<file path="src/rtl/inv_sub_bytes_seq.sv">
// inv_sub_bytes_seq: streams a 128-bit AES state byte-by-byte through one shared InvSubBytes S-box.
// Defining INV_SUB_BYTES_SEQ_ABORT_EN adds an abort input that returns a busy block to IDLE.
module inv_sub_bytes_seq #(
    parameter int SBOX_LAT = 1
) (
    input  logic         clk,
    input  logic         rst,
    input  logic         in_valid,
    output logic         in_ready,
    input  logic [127:0] in_state,
    output logic         out_valid,
    input  logic         out_ready,
    output logic [127:0] out_state,
    output logic [7:0]   sbox_in,
    input  logic [7:0]   sbox_out,
`ifdef INV_SUB_BYTES_SEQ_ABORT_EN
    input  logic         abort,
`endif
    output logic         busy
);
    typedef enum logic [1:0] {IDLE, ISSUE, DRAIN, DONE} state_t;
    state_t state, state_nxt;
    logic [127:0] data;
    logic [3:0] iss_cnt, cap_cnt, iss_nxt;
    logic [SBOX_LAT-1:0] pipe;
    logic kill, accept, capture, last_cap;
`ifdef INV_SUB_BYTES_SEQ_ABORT_EN
    assign kill = abort && state != IDLE;
`else
    assign kill = 1'b0;
`endif
    assign accept    = in_valid && state == IDLE;
    assign capture   = pipe[SBOX_LAT-1];
    assign last_cap  = capture && cap_cnt == 4'd15;
    assign iss_nxt   = iss_cnt + 4'd1;
    assign in_ready  = state == IDLE;
    assign out_valid = state == DONE;
    assign busy      = state != IDLE;
    always_ff @(posedge clk or posedge rst)
        if (rst) state <= IDLE;
        else state <= state_nxt;
    always_comb begin
        state_nxt = state;
        if (kill) state_nxt = IDLE;
        else
            case (state)
                IDLE:    if (in_valid) state_nxt = ISSUE;
                ISSUE:   if (iss_cnt == 4'd15) state_nxt = DRAIN;
                DRAIN:   if (last_cap) state_nxt = DONE;
                DONE:    if (out_ready) state_nxt = IDLE;
                default: state_nxt = IDLE;
            endcase
    end
    // byte k lives at bit offset 8*(15-k), i.e. {~k, 3'b000}
    always_ff @(posedge clk or posedge rst) begin
        if (rst) begin
            data      <= '0;
            iss_cnt   <= '0;
            cap_cnt   <= '0;
            pipe      <= '0;
            sbox_in   <= '0;
            out_state <= '0;
        end else if (kill) begin
            iss_cnt <= '0;
            cap_cnt <= '0;
            pipe    <= '0;
        end else begin
            pipe <= SBOX_LAT'({pipe, state == ISSUE});
            if (accept) begin
                data    <= in_state;
                iss_cnt <= '0;
                cap_cnt <= '0;
                sbox_in <= in_state[127:120];
            end
            if (state == ISSUE) begin
                iss_cnt <= iss_nxt;
                if (iss_cnt != 4'd15) sbox_in <= data[{~iss_nxt, 3'b000} +: 8];
            end
            if (capture) begin
                out_state[{~cap_cnt, 3'b000} +: 8] <= sbox_out;
                cap_cnt <= cap_cnt + 4'd1;
            end
        end
    end
endmodule

</file>
<file path="config.mk">
export PLATFORM = ihp-sg13g2
export DESIGN_NAME = inv_sub_bytes_seq
export DESIGN_NICKNAME = d
export VERILOG_FILES = /design/src/rtl/inv_sub_bytes_seq.sv
export SDC_FILE = /design/constraint.sdc
export NUM_CORES = 1
export LEC_CHECK = 0
export BUFFER_PORTS_ARGS = -buffer_cell sg13g2_buf_4
export CAP_MARGIN = 40
export CORE_AREA = 22 22 290 186
export DETAILED_ROUTE_END_ITERATION = 6
export DIE_AREA = 0 0 312 208
export PLACE_DENSITY = 0.78
export RECOVER_POWER = 25
export SLEW_MARGIN = 0
export SYNTH_ARGS = -nofsm -noshare
export SYNTH_HDL_FRONTEND = slang
export SYNTH_SLANG_ARGS = --single-unit
export TNS_END_PERCENT = 5
</file>
<file path="constraint.sdc">
create_clock -name clk -period 16.9 [get_ports clk]
set_clock_uncertainty 0.15 [all_clocks]
set_input_delay 3.38 -clock clk [delete_from_list [all_inputs] [get_ports clk]]
set_output_delay 3.38 -clock clk [all_outputs]
set_load 0.02 [all_outputs]
</file>
Yosys cells after proc, flatten, opt, wreduce, memory -nomap -nowiden
Index checks and enable logic that the tools add are counted.
{ "word_totals": {"ff_bits": 275, "input_bits": 140, "output_inout_bits": 139, "elab_cells": 44} }
{ "classes": {"n_addsub": 3, "n_eq_ne": 10, "shift": 3, "muxes": 12, "bitwise_logic": 2, "n_reduce_logical": 7} }
{ "ops": {"columns": ["cell", "count"], "rows": [
  ["$bwmux 128", 1],
  ["$shift 8x9->128 const A", 1],
  ["$shiftx 128x8->8", 1],
  ["$shiftx 8x9->128", 1],
  ["$mux 8", 3],
  ["$mux 4", 3],
  ["$neg 7->9", 1],
  ["$add 4x1->4 const B", 2],
  ["$eq 4x4->1 const B", 2],
  ["$mux 2", 4],
  ["$not 4->4", 2],
  ["$pmux 2 s4", 1],
  ["$ne 2x2->1 const B", 3],
  ["$reduce_bool 2->1", 3],
  ["$eq 2x2->1 const B", 2],
  ["$ne 4x4->1 const B", 1],
  ["$reduce_and 4->1", 1],
  ["$eq 2x1->1 const B", 1],
  ["$logic_and 1x1->1", 2],
  ["$logic_not 2->1", 1],
  ["$ne 2x1->1 const B", 1]
]} }

Longest topological paths before layout
Gate-level depths: netlist of run 1.
{ "depth": {"depth_word": 5, "ltp_mapped": 8} }

Worst setup path before layout of run 1
No wires, ideal clock.
{ "synth_path": {"path_kind": "input port to flip-flop", "from": "in in_valid", "to": "reg sbox_in[5]", "t_arrival_ps": 3893, "setup_slack_ps": 12723, "path_stages": 6, "n_path_buf": 2, "cell_sequence": "and2_1 > buf_8 > buf_16 > mux2_1 > nor2_1 > nor4_2"} }
{ "synth_between": {"elab_chain_cells": 4} }
{ "synth_rtl": {"columns": ["element", "line_no", "rtl"], "rows": [
  ["start, declared", "8", "input logic in_valid,"],
  ["$logic_and 1x1->1 (*)", "32", "assign accept = in_valid && state == IDLE;"],
  ["$mux 8 (*)", "69", "if (accept) begin"],
  ["$mux 8", "77", "if (iss_cnt != 4'd15) sbox_in <= data[{~iss_nxt, 3'b000} +: 8];"],
  ["$mux 8 (*)", "75", "if (state == ISSUE) begin"],
  ["end signal, assigned", "73", "sbox_in <= in_state[127:120];"],
  ["end signal, assigned", "77", null],
  ["end, declared", "14", "output logic [7:0] sbox_in,"]
]} }
Mark *: on every way between the ends. The rest lies on a longest branch, timed or not.
A chain may end at the register's enable or synchronous reset.

==> results of run 1 <==
## area by class of cell
type	instances	area, um2
multi-input cells	497	7490
clock buffers	49	2030
clock inverters	1	7.26
repair buffers	376	4670
fillers	1953	16000
flip-flops and latches	270	13200
inverters	12	94.3
## stage by stage
step | worst slack, ns | std cells
6_report | 11.64 | 1205
4_1_cts | 11.77 | 1205
3_3_place_gp | 11.50 | 1155
2_1_floorplan | 8.60 | 850
5_1_grt | 11.49 | 1205
3_5_place_dp | 11.44 | 1155
## cell usage after synthesis, types with 2 or more instances
| library cell | instances | area (um2) |
|---|---|---|
| buf_8 | 35 | 826 |
| nor3_2 | 2 | 32.7 |
| nand2b_2 | 3 | 43.5 |
| nor2b_1 | 5 | 45.4 |
| nand2_2 | 4 | 43.5 |
| nor2_2 | 2 | 21.8 |
| nor2b_2 | 2 | 25.4 |
| dfrbpq_1 | 270 | 13200 |
| mux4_1 | 19 | 724 |
| inv_4 | 2 | 21.8 |
| nand2_1 | 32 | 232 |
| nor3_1 | 13 | 118 |
| buf_4 | 8 | 116 |
| mux2_1 | 257 | 4660 |
| or3_1 | 2 | 25.4 |
| buf_1 | 8 | 58.1 |
| buf_2 | 15 | 136 |
| inv_2 | 3 | 21.8 |
| inv_1 | 6 | 32.7 |
| a22oi_1 | 6 | 65.1 |
| a221oi_1 | 11 | 160 |
| nor2_1 | 31 | 225 |
| a21oi_1 | 9 | 81.6 |
| nor4_2 | 2 | 43.5 |
| nand3_1 | 18 | 163 |
| nor4_1 | 2 | 21.8 |
| buf_16 | 5 | 227 |
| and2_1 | 21 | 191 |
| o21ai_1 | 29 | 263 |
| a21o_1 | 7 | 88.9 |
| nand3b_1 | 4 | 50.8 |
| nand2b_1 | 11 | 99.8 |
## worst max-delay path: stages
cell	delay, ns
dlygate4sd2_1	0.19
inv_1	0.12
buf_1	0.22
buf_1	0.21
buf_1	0.20
buf_1	0.19
buf_1	0.22
buf_1	0.25
buf_1	0.25
## power groups by stage
stage | sequential (W) | clock, W | combinational, W
floorplan | 0.00126 | 0 | 0.000326
global placement | 0.00124 | 0 | 0.000472
detailed placement | 0.00124 | 0 | 0.000478
CTS | 0.00124 | 0.000574 | 0.000481
global route | 0.00126 | 0.000597 | 0.000512
finish | 0.00124 | 0.000572 | 0.000476
## kinds of logic (layout without fill, tap and decap cells)
group / Yosys count / count (layout) / share of synthesized area, %
AO/OA/AOI/OAI: 63 / 63 / 3.03
buffers and inverters: 83 / 438 / 6.57
multiplexers: 276 / 276 / 24.3
flip-flops: 270 / 270 / 59.6
AND/OR/NAND/NOR: 157 / 157 / 6.39
XOR/XNOR: 1 / 1 / 0.0655
## routing by layer
metal / share of wire [%] / vias up / GRT usage (%)
Metal1: - / 3954 / -
Metal2: 48 / 3572 / 20.5
Metal3: 51 / 54 / 18.0
Metal4: 0.44 / 2 / 0
Metal5: 0.0084 / - / 0
## state kept, by name (all words and copies together) (netlist names)
register	cells
sbox_in	8
capture	1
iss_cnt	4
out_state	128
cap_cnt	4
state	2
data	123
## worst max-delay path by stage
stage,from,endpoint,slack [ns],cells past startpoint
after floorplan,rst,cap_cnt[0]$_DFFE_PP0P_,8.60,1
after CTS,rst,out_state[72]$_DFFE_PP0P_,11.77,9
final,rst,out_state[72]$_DFFE_PP0P_,11.64,9
after detailed placement,rst,out_state[8]$_DFFE_PP0P_,11.44,9
after global routing,rst,out_state[8]$_DFFE_PP0P_,11.49,9
after global placement,rst,out_state[72]$_DFFE_PP0P_,11.50,9
==> flow_metrics.py, run 1 <==
metrics = {
    "run_status": {
        "status": "complete, no violations",
    },
    "worst_setup_path": {
        "r2r-end": "data[117]$_DFFE_PP0P_",
        "worstPathRequired_ns": 16.87,
        "rrSetupSlack_ns": 14.74,
        "rr_worst_depth": 8,
        "worst_ep_arrival_time_ns": 5.23,
        "end_kind": "asynchronous set/reset pin",
        "path_class": "in2async",
        "rr_startpoint": "state[0]$_DFFE_PP0P_",
        "cp_max_fo": 8,
        "critPathLaunchType": "primary input",
    },
    "global_route": {
        "grt_pass1_vias": 8636,
        "track_usage_pct": 9.57,
        "antenna_found_initial": 0,
        "overflow": 0,
        "grt_pass1_wl_um": 69600,
        "grt_max_degree": 9,
    },
    "timing": {
        "tightest_slew_ns": 0.837,
        "finalMaxSlewViolations": 0,
        "hold_viol": 0,
        "setup_viol": 0,
        "final.setup.tns_ns": 0,
        "holdWs_ns": 0.142,
        "slew-limit-headroom_pct": 66.6,
        "finalCritPeriodShare_pct": 31.1,
        "drv_fanout": 0,
        "clock.fmax_mhz": 190,
        "min_period_ns": 5.26,
        "grt_setup_unrepaired": "false",
    },
    "power": {
        "power_density_nw_per_um2": 83.1,
        "seq_power_share_pct": 54.2,
        "comb_power_share_pct": 20.8,
        "swShare_pct": 20.9,
        "p_leak_nw": 1260,
        "power_w": 0.00229,
        "p_int_w": 0.00181,
        "ir_worst_vdd_v": 0.00112,
        "pwr-share-clk_pct": 25.0,
        "netSwitchingPower_w": 0.000478,
    },
    "final_layout": {
        "final_cell_mix": "dfrbpq_1 (270), buf_4 (267), mux2_1 (257)",
        "finalNetCount": 1340,
        "syn2layout_area_growth_pct": 24.1,
        "drive_gt1_share_pct": 28.1,
        "diodes": 0,
        "final_common_cell": "dfrbpq_1",
        "fin_area_um2": 27500,
        "finish.utilization_pct": 63.2,
    },
    "clock_tree": {
        "clockBufferDepth": 3,
        "cts_root_buf": "buf_8",
        "cts_setup_buffers": 0,
        "clkTransAtPathRegs_ns": 0.02,
        "cts_sinks": 270,
        "cts_tree": "built",
        "worstSkewPairLatency_ns": 0.31,
        "cts_htree_levels": 3,
        "cts_buffers": 43,
        "post_cts_resize_count": 0,
        "cts_hold_buf": 0,
    },
    "routing": {
        "vias_per_cell": 6.29,
        "wl_metal3_um": 24400,
        "wl_per_cell_um": 39.4,
        "vias": 7582,
        "drc": 0,
        "wl_metal2_um": 22900,
        "routed_wl_um": 47500,
        "wl_metal4_um": 211,
        "drt-pass1-iter-count": 4,
        "drt-initial-drc-count": 286,
        "antenna_left": 0,
    },
    "logic_synthesis": {
        "syn_inst": 850,
        "synthFlopType": "dfrbpq_1",
        "synth.net_count": 990,
        "synth_cell_types": 38,
        "yosysSeqAreaShare_pct": 59.6,
        "syn_area_um2": 22200,
        "yosys_warnings": 1,
        "avgSynthCellArea_um2": 26.1,
        "synth_seq_cells": 270,
    },
    "min_path": {
        "min_from": "out_state[101]$_DFFE_PP0P_",
        "hold_depth": 2,
        "hold-path-endpoint": "out_state[101]$_DFFE_PP0P_",
        "worst_hold_path_type": "reg2reg",
    },
    "floorplanning": {
        "fp.dieH_um": 208,
        "ios": 279,
        "row_count": 43,
        "tap_cells": 0,
        "core_area_um2": 43500,
        "die_w_um": 312,
        "dieArea_um2": 64900,
        "initial_core_util_pct": 50.9,
    },
    "placement": {
        "post-dp-hpwl_um": 38600,
        "gp_congestion": 0.590,
        "dpl-instance-area_um2": 25600,
        "io_buffer_count": 278,
    },
    "flow_run": {
        "max-cap-violations": 0,
    },
}
Note: power is estimated with default switching activity, not from simulation.
==> run 2: changes to the inputs <==
clock period = 5.5 ns   (was 16.9 ns; I/O delays follow)
==> flow_metrics.py, run 2 (same netlist as run 1, synthesis figures left out) <==
metrics = {
    "placement": {
        "post-dp-hpwl_um": 38800,
        "gp_congestion": 0.591,
        "io_buffer_count": 278,
        "dpl-instance-area_um2": 25600,
        "dp_cells": 1158,
    },
    "routing": {
        "vias": 7578,
        "vias_per_cell": 6.27,
        "antenna_left": 0,
        "wl_per_cell_um": 39.8,
        "drc": 0,
        "drt-pass1-iter-count": 4,
        "routed_wl_um": 48000,
        "drt-initial-drc-count": 325,
    },
    "power": {
        "p_leak_nw": 1260,
        "power_density_nw_per_um2": 256,
        "ir_worst_vdd_v": 0.00466,
        "power_w": 0.00705,
    },
    "global_route": {
        "grt_max_degree": 9,
        "overflow": 0,
        "grt_pass1_vias": 8679,
        "track_usage_pct": 9.65,
        "antenna_found_initial": 0,
        "grt_pass1_wl_um": 70400,
    },
    "clock_tree": {
        "cts_htree_levels": 3,
        "cts_tree": "built",
        "cts_buffers": 43,
        "clockBufferDepth": 3,
        "cts_setup_buffers": 0,
        "cts_root_buf": "buf_8",
        "clkTransAtPathRegs_ns": 0.03,
        "worstSkewPairLatency_ns": 0.31,
        "cts_sinks": 270,
        "post_cts_resize_count": 0,
        "cts_hold_buf": 0,
    },
    "floorplanning": {
        "ios": 279,
        "die_w_um": 312,
        "dieArea_um2": 64900,
        "fp.dieH_um": 208,
        "core_area_um2": 43500,
        "row_count": 43,
        "initial_core_util_pct": 50.9,
        "tap_cells": 0,
    },
    "worst_setup_path": {
        "path_class": "in2reg",
        "rr_startpoint": "state[0]$_DFFE_PP0P_",
        "worstPathRequired_ns": 5.54,
        "rrSetupSlack_ns": 3.36,
        "critPathLaunchType": "primary input",
        "r2r-end": "data[0]$_DFFE_PP0P_",
        "end_kind": "flop",
        "rr_worst_depth": 8,
        "cp_max_fo": 8,
        "worst_ep_arrival_time_ns": 2.77,
    },
    "final_layout": {
        "final_cell_mix": "buf_4 (275), dfrbpq_1 (270), mux2_1 (257)",
        "final_common_cell": "buf_4",
        "syn2layout_area_growth_pct": 24.3,
        "top_register": "out_state",
        "drive_gt1_share_pct": 28.1,
        "finalNetCount": 1343,
        "fin_area_um2": 27600,
        "layoutNonFillerInstCount": 1208,
        "largestRegisters": "out_state (128), data (123), sbox_in (8)",
        "largest_reg_flops": 128,
        "diodes": 0,
        "num-fill-cells": 1953,
        "finish.utilization_pct": 63.3,
    },
    "timing": {
        "finalCritPeriodShare_pct": 49.6,
        "tightest_slew_ns": 0.887,
        "clock.fmax_mhz": 366,
        "slew-limit-headroom_pct": 64.6,
        "min_period_ns": 2.73,
        "final.setup.tns_ns": 0,
        "setup_viol": 0,
        "drv_fanout": 0,
        "grt_setup_unrepaired": "false",
        "finalMaxSlewViolations": 0,
        "hold_viol": 0,
    },
    "min_path": {
        "worst_hold_path_type": "reg2reg",
        "min_from": "out_state[100]$_DFFE_PP0P_",
        "hold_depth": 2,
        "hold-path-endpoint": "out_state[100]$_DFFE_PP0P_",
    },
    "run_status": {
        "status": "complete, no violations",
    },
    "flow_run": {
        "max-cap-violations": 0,
    },
}
## run 2: cell types whose count changed in the layout (fill, tap and decap cells not counted), moves of 2 or more
| cell | delta |
|---|---|
| buf_1 | -6 |
| nand2_2 | -2 |
| nand2_1 | +2 |
| buf_4 | +8 |
## run 2: critical path, stage by stage
cell           delay, ns
dlygate4sd2_1       0.19
and2_1              0.11
buf_1               0.20
buf_1               0.22
buf_1               0.25
buf_1               0.22
buf_1               0.25
mux2_1              0.22
## run 2: power breakdown
part	internal, W	total, W	switching [W]
sequential	0.00354	0.00382	0.000273
combinational	0.000843	0.00148	0.000638
clock	0.00117	0.00175	0.000581
## run 2: metrics by stage
stage	worst slack, ns	hold WS [ns]
final	2.77	0.139
after CTS	2.95	0.140
after floorplan	1.74	0.129
after global routing	2.64	0.153
after detailed placement	2.61	0.138
after global placement	2.69	0.130
## run 2: how the worst max path moves through the flow
| stage | from | endpoint | slack [ns] | depth (start not counted) |
|---|---|---|---|---|
| after floorplan | rst | cap_cnt[0]$_DFFE_PP0P_ | 1.74 | 1 |
| after CTS | in_valid | data[0]$_DFFE_PP0P_ | 2.95 | 8 |
| after global routing | rst | data[77]$_DFFE_PP0P_ | 2.64 | 8 |
| after detailed placement | in_valid | data[105]$_DFFE_PP0P_ | 2.61 | 8 |
| final | in_valid | data[0]$_DFFE_PP0P_ | 2.77 | 8 |
| after global placement | in_valid | data[95]$_DFFE_PP0P_ | 2.69 | 8 |
## run 2: cell type report
cell class | count | area (um2) | share of cell area (%)
Timing Repair Buffer | 379 | 4760 | 17.3
Clock buffer | 49 | 2030 | 7.35
Clock inverter | 1 | 7.26 | 0.0263
Multi-Input combinational cell | 497 | 7460 | 27.0
Sequential cell | 270 | 13200 | 48.0
Inverter | 12 | 94.3 | 0.342
## run 2: metal layers
metal	GRT usage [%]	wire length, um	vias to the layer above
Metal5	0	0	-
Metal4	0.0475	545	0
Metal3	17.5	23900	74
Metal2	21.4	23600	3551
Metal1	-	-	3953
==> run 3: changes to the inputs <==
clock period = 2.72 ns   (was 5.5 ns; I/O delays follow)
==> flow_metrics.py, run 3 (same netlist as run 1, synthesis figures left out) <==
metrics = {
    "run_status": {
        "status": "complete, no violations",
    },
    "global_route": {
        "overflow": 0,
        "antenna_found_initial": 0,
        "grt_pass1_vias": 8725,
        "grt_pass1_wl_um": 70000,
        "grt_max_degree": 9,
        "track_usage_pct": 9.63,
    },
    "clock_tree": {
        "cts_tree": "built",
        "cts_htree_levels": 3,
        "post_cts_resize_count": 0,
        "worstSkewPairLatency_ns": 0.31,
        "cts_hold_buf": 0,
        "cts_sinks": 270,
        "cts_buffers": 43,
        "cts_root_buf": "buf_8",
        "clockBufferDepth": 3,
        "clkTransAtPathRegs_ns": 0.03,
        "cts_setup_buffers": 0,
    },
    "worst_setup_path": {
        "cp_max_fo": 8,
        "end_kind": "flop",
        "critPathLaunchType": "flop",
        "worstPathRequired_ns": 2.76,
        "path_class": "reg2reg",
        "rr_worst_depth": 6,
        "worst_ep_arrival_time_ns": 1.83,
    },
    "timing": {
        "hold_viol": 0,
        "tightest_slew_ns": 0.617,
        "holdWs_ns": 0.143,
        "finalCritPeriodShare_pct": 65.8,
        "min_period_ns": 1.79,
        "clock.fmax_mhz": 559,
        "finalMaxSlewViolations": 0,
        "drv_fanout": 0,
        "slew-limit-headroom_pct": 75.4,
        "final.setup.tns_ns": 0,
        "setup_viol": 0,
        "grt_setup_unrepaired": "false",
    },
    "floorplanning": {
        "core_area_um2": 43500,
        "ios": 279,
        "initial_core_util_pct": 50.9,
        "tap_cells": 0,
        "fp.dieH_um": 208,
        "die_w_um": 312,
        "dieArea_um2": 64900,
        "row_count": 43,
    },
    "final_layout": {
        "largestRegisters": "out_state (128), data (123), sbox_in (8)",
        "finalNetCount": 1352,
        "final_common_cell": "buf_4",
        "syn2layout_area_growth_pct": 24.8,
        "largest_reg_flops": 128,
        "top_register": "out_state",
        "drive_gt1_share_pct": 28.9,
        "diodes": 0,
        "final_cell_mix": "buf_4 (277), dfrbpq_1 (270), mux2_1 (257)",
    },
    "power": {
        "seq_power_share_pct": 54.1,
        "p_leak_nw": 1240,
        "p_int_w": 0.0113,
        "comb_power_share_pct": 21.0,
        "power_w": 0.0142,
        "swShare_pct": 21.0,
        "ir_worst_vdd_v": 0.00737,
        "pwr-share-clk_pct": 24.9,
        "power_density_nw_per_um2": 515,
        "netSwitchingPower_w": 0.00299,
    },
    "placement": {
        "gp_congestion": 0.588,
        "post-dp-hpwl_um": 38900,
        "io_buffer_count": 278,
    },
    "routing": {
        "drt-initial-drc-count": 351,
        "drt-pass1-iter-count": 4,
        "antenna_left": 0,
        "drc": 0,
        "vias_per_cell": 6.36,
        "vias": 7745,
        "routed_wl_um": 47900,
        "wl_per_cell_um": 39.4,
    },
    "min_path": {
        "worst_hold_path_type": "reg2reg",
        "hold_depth": 2,
    },
    "flow_run": {
        "max-cap-violations": 0,
    },
}
==> run 3: changes by cell type in the layout (fill, tap and decap cells not counted), moves of 2 or more <==
cell / delta
buf_2: +4
buf_4: +2
nand2_1: -2
nand2_2: +2
buf_1: +4
==> run 3: path summary, 6_finish.rpt <==
path / startpoint / to / slack [ns]
worst max-delay path: state[0]$_DFFE_PP0P_ / data[109]$_DFFE_PP0P_ / 0.93
worst min-delay path: out_state[98]$_DFFE_PP0P_ / out_state[98]$_DFFE_PP0P_ / 0.14
worst max register to register: state[0]$_DFFE_PP0P_ / data[109]$_DFFE_PP0P_ / 0.93
worst min register to register: out_state[98]$_DFFE_PP0P_ / out_state[98]$_DFFE_PP0P_ / 0.14
max in group asynchronous: rst / data[102]$_DFFE_PP0P_ / 0.96
min in group asynchronous: rst / data[29]$_DFFE_PP0P_ / 0.77
==> run 3: critical path, stage by stage, from the launching register on <==
cell and delay [ns]:
dfrbpq_1 0.22, nor2_1 0.16, and2_1 0.29, buf_1 0.22, buf_1 0.18, buf_1 0.23, mux2_1 0.21
==> run 3: layout make-up <==
type	instances	area [um2]
fillers	1952	15900
inverters	12	94.3
multi-input cells	497	7480
repair buffers	388	4840
clock inverters	1	7.26
clock buffers	49	2030
flip-flops and latches	270	13200
==> run 3: metal layers <==
layer   track usage, %  wire [um]
Metal2            21.0      23200
Metal3            17.8      24200
Metal4               0        433
Metal5               0         29
==> run 3: stage by stage <==
| step | instances | cell area (um2) | util, % | setup slack [ns] |
|---|---|---|---|---|
| finish | 1217 | 27700 | 63.6 | 0.930 |
| global route | 1217 | 27700 | 63.6 | 0.815 |
| CTS | 1217 | 27700 | 63.6 | 1.00 |
| detailed placement | 1167 | 25700 | 59.0 | 0.773 |
| global placement | 1167 | 25700 | 59.0 | 0.809 |
| floorplan | 850 | 22200 | - | 0.635 |
==> run 3: power by group through the flow <==
stage	clock (W)	combinational [W]	sequential, W
finish	0.00355	0.00299	0.00771
global route	0.00369	0.00320	0.00782
CTS	0.00356	0.00300	0.00772
detailed placement	0	0.00298	0.00775
global placement	0	0.00294	0.00774
floorplan	0	0.00203	0.00772
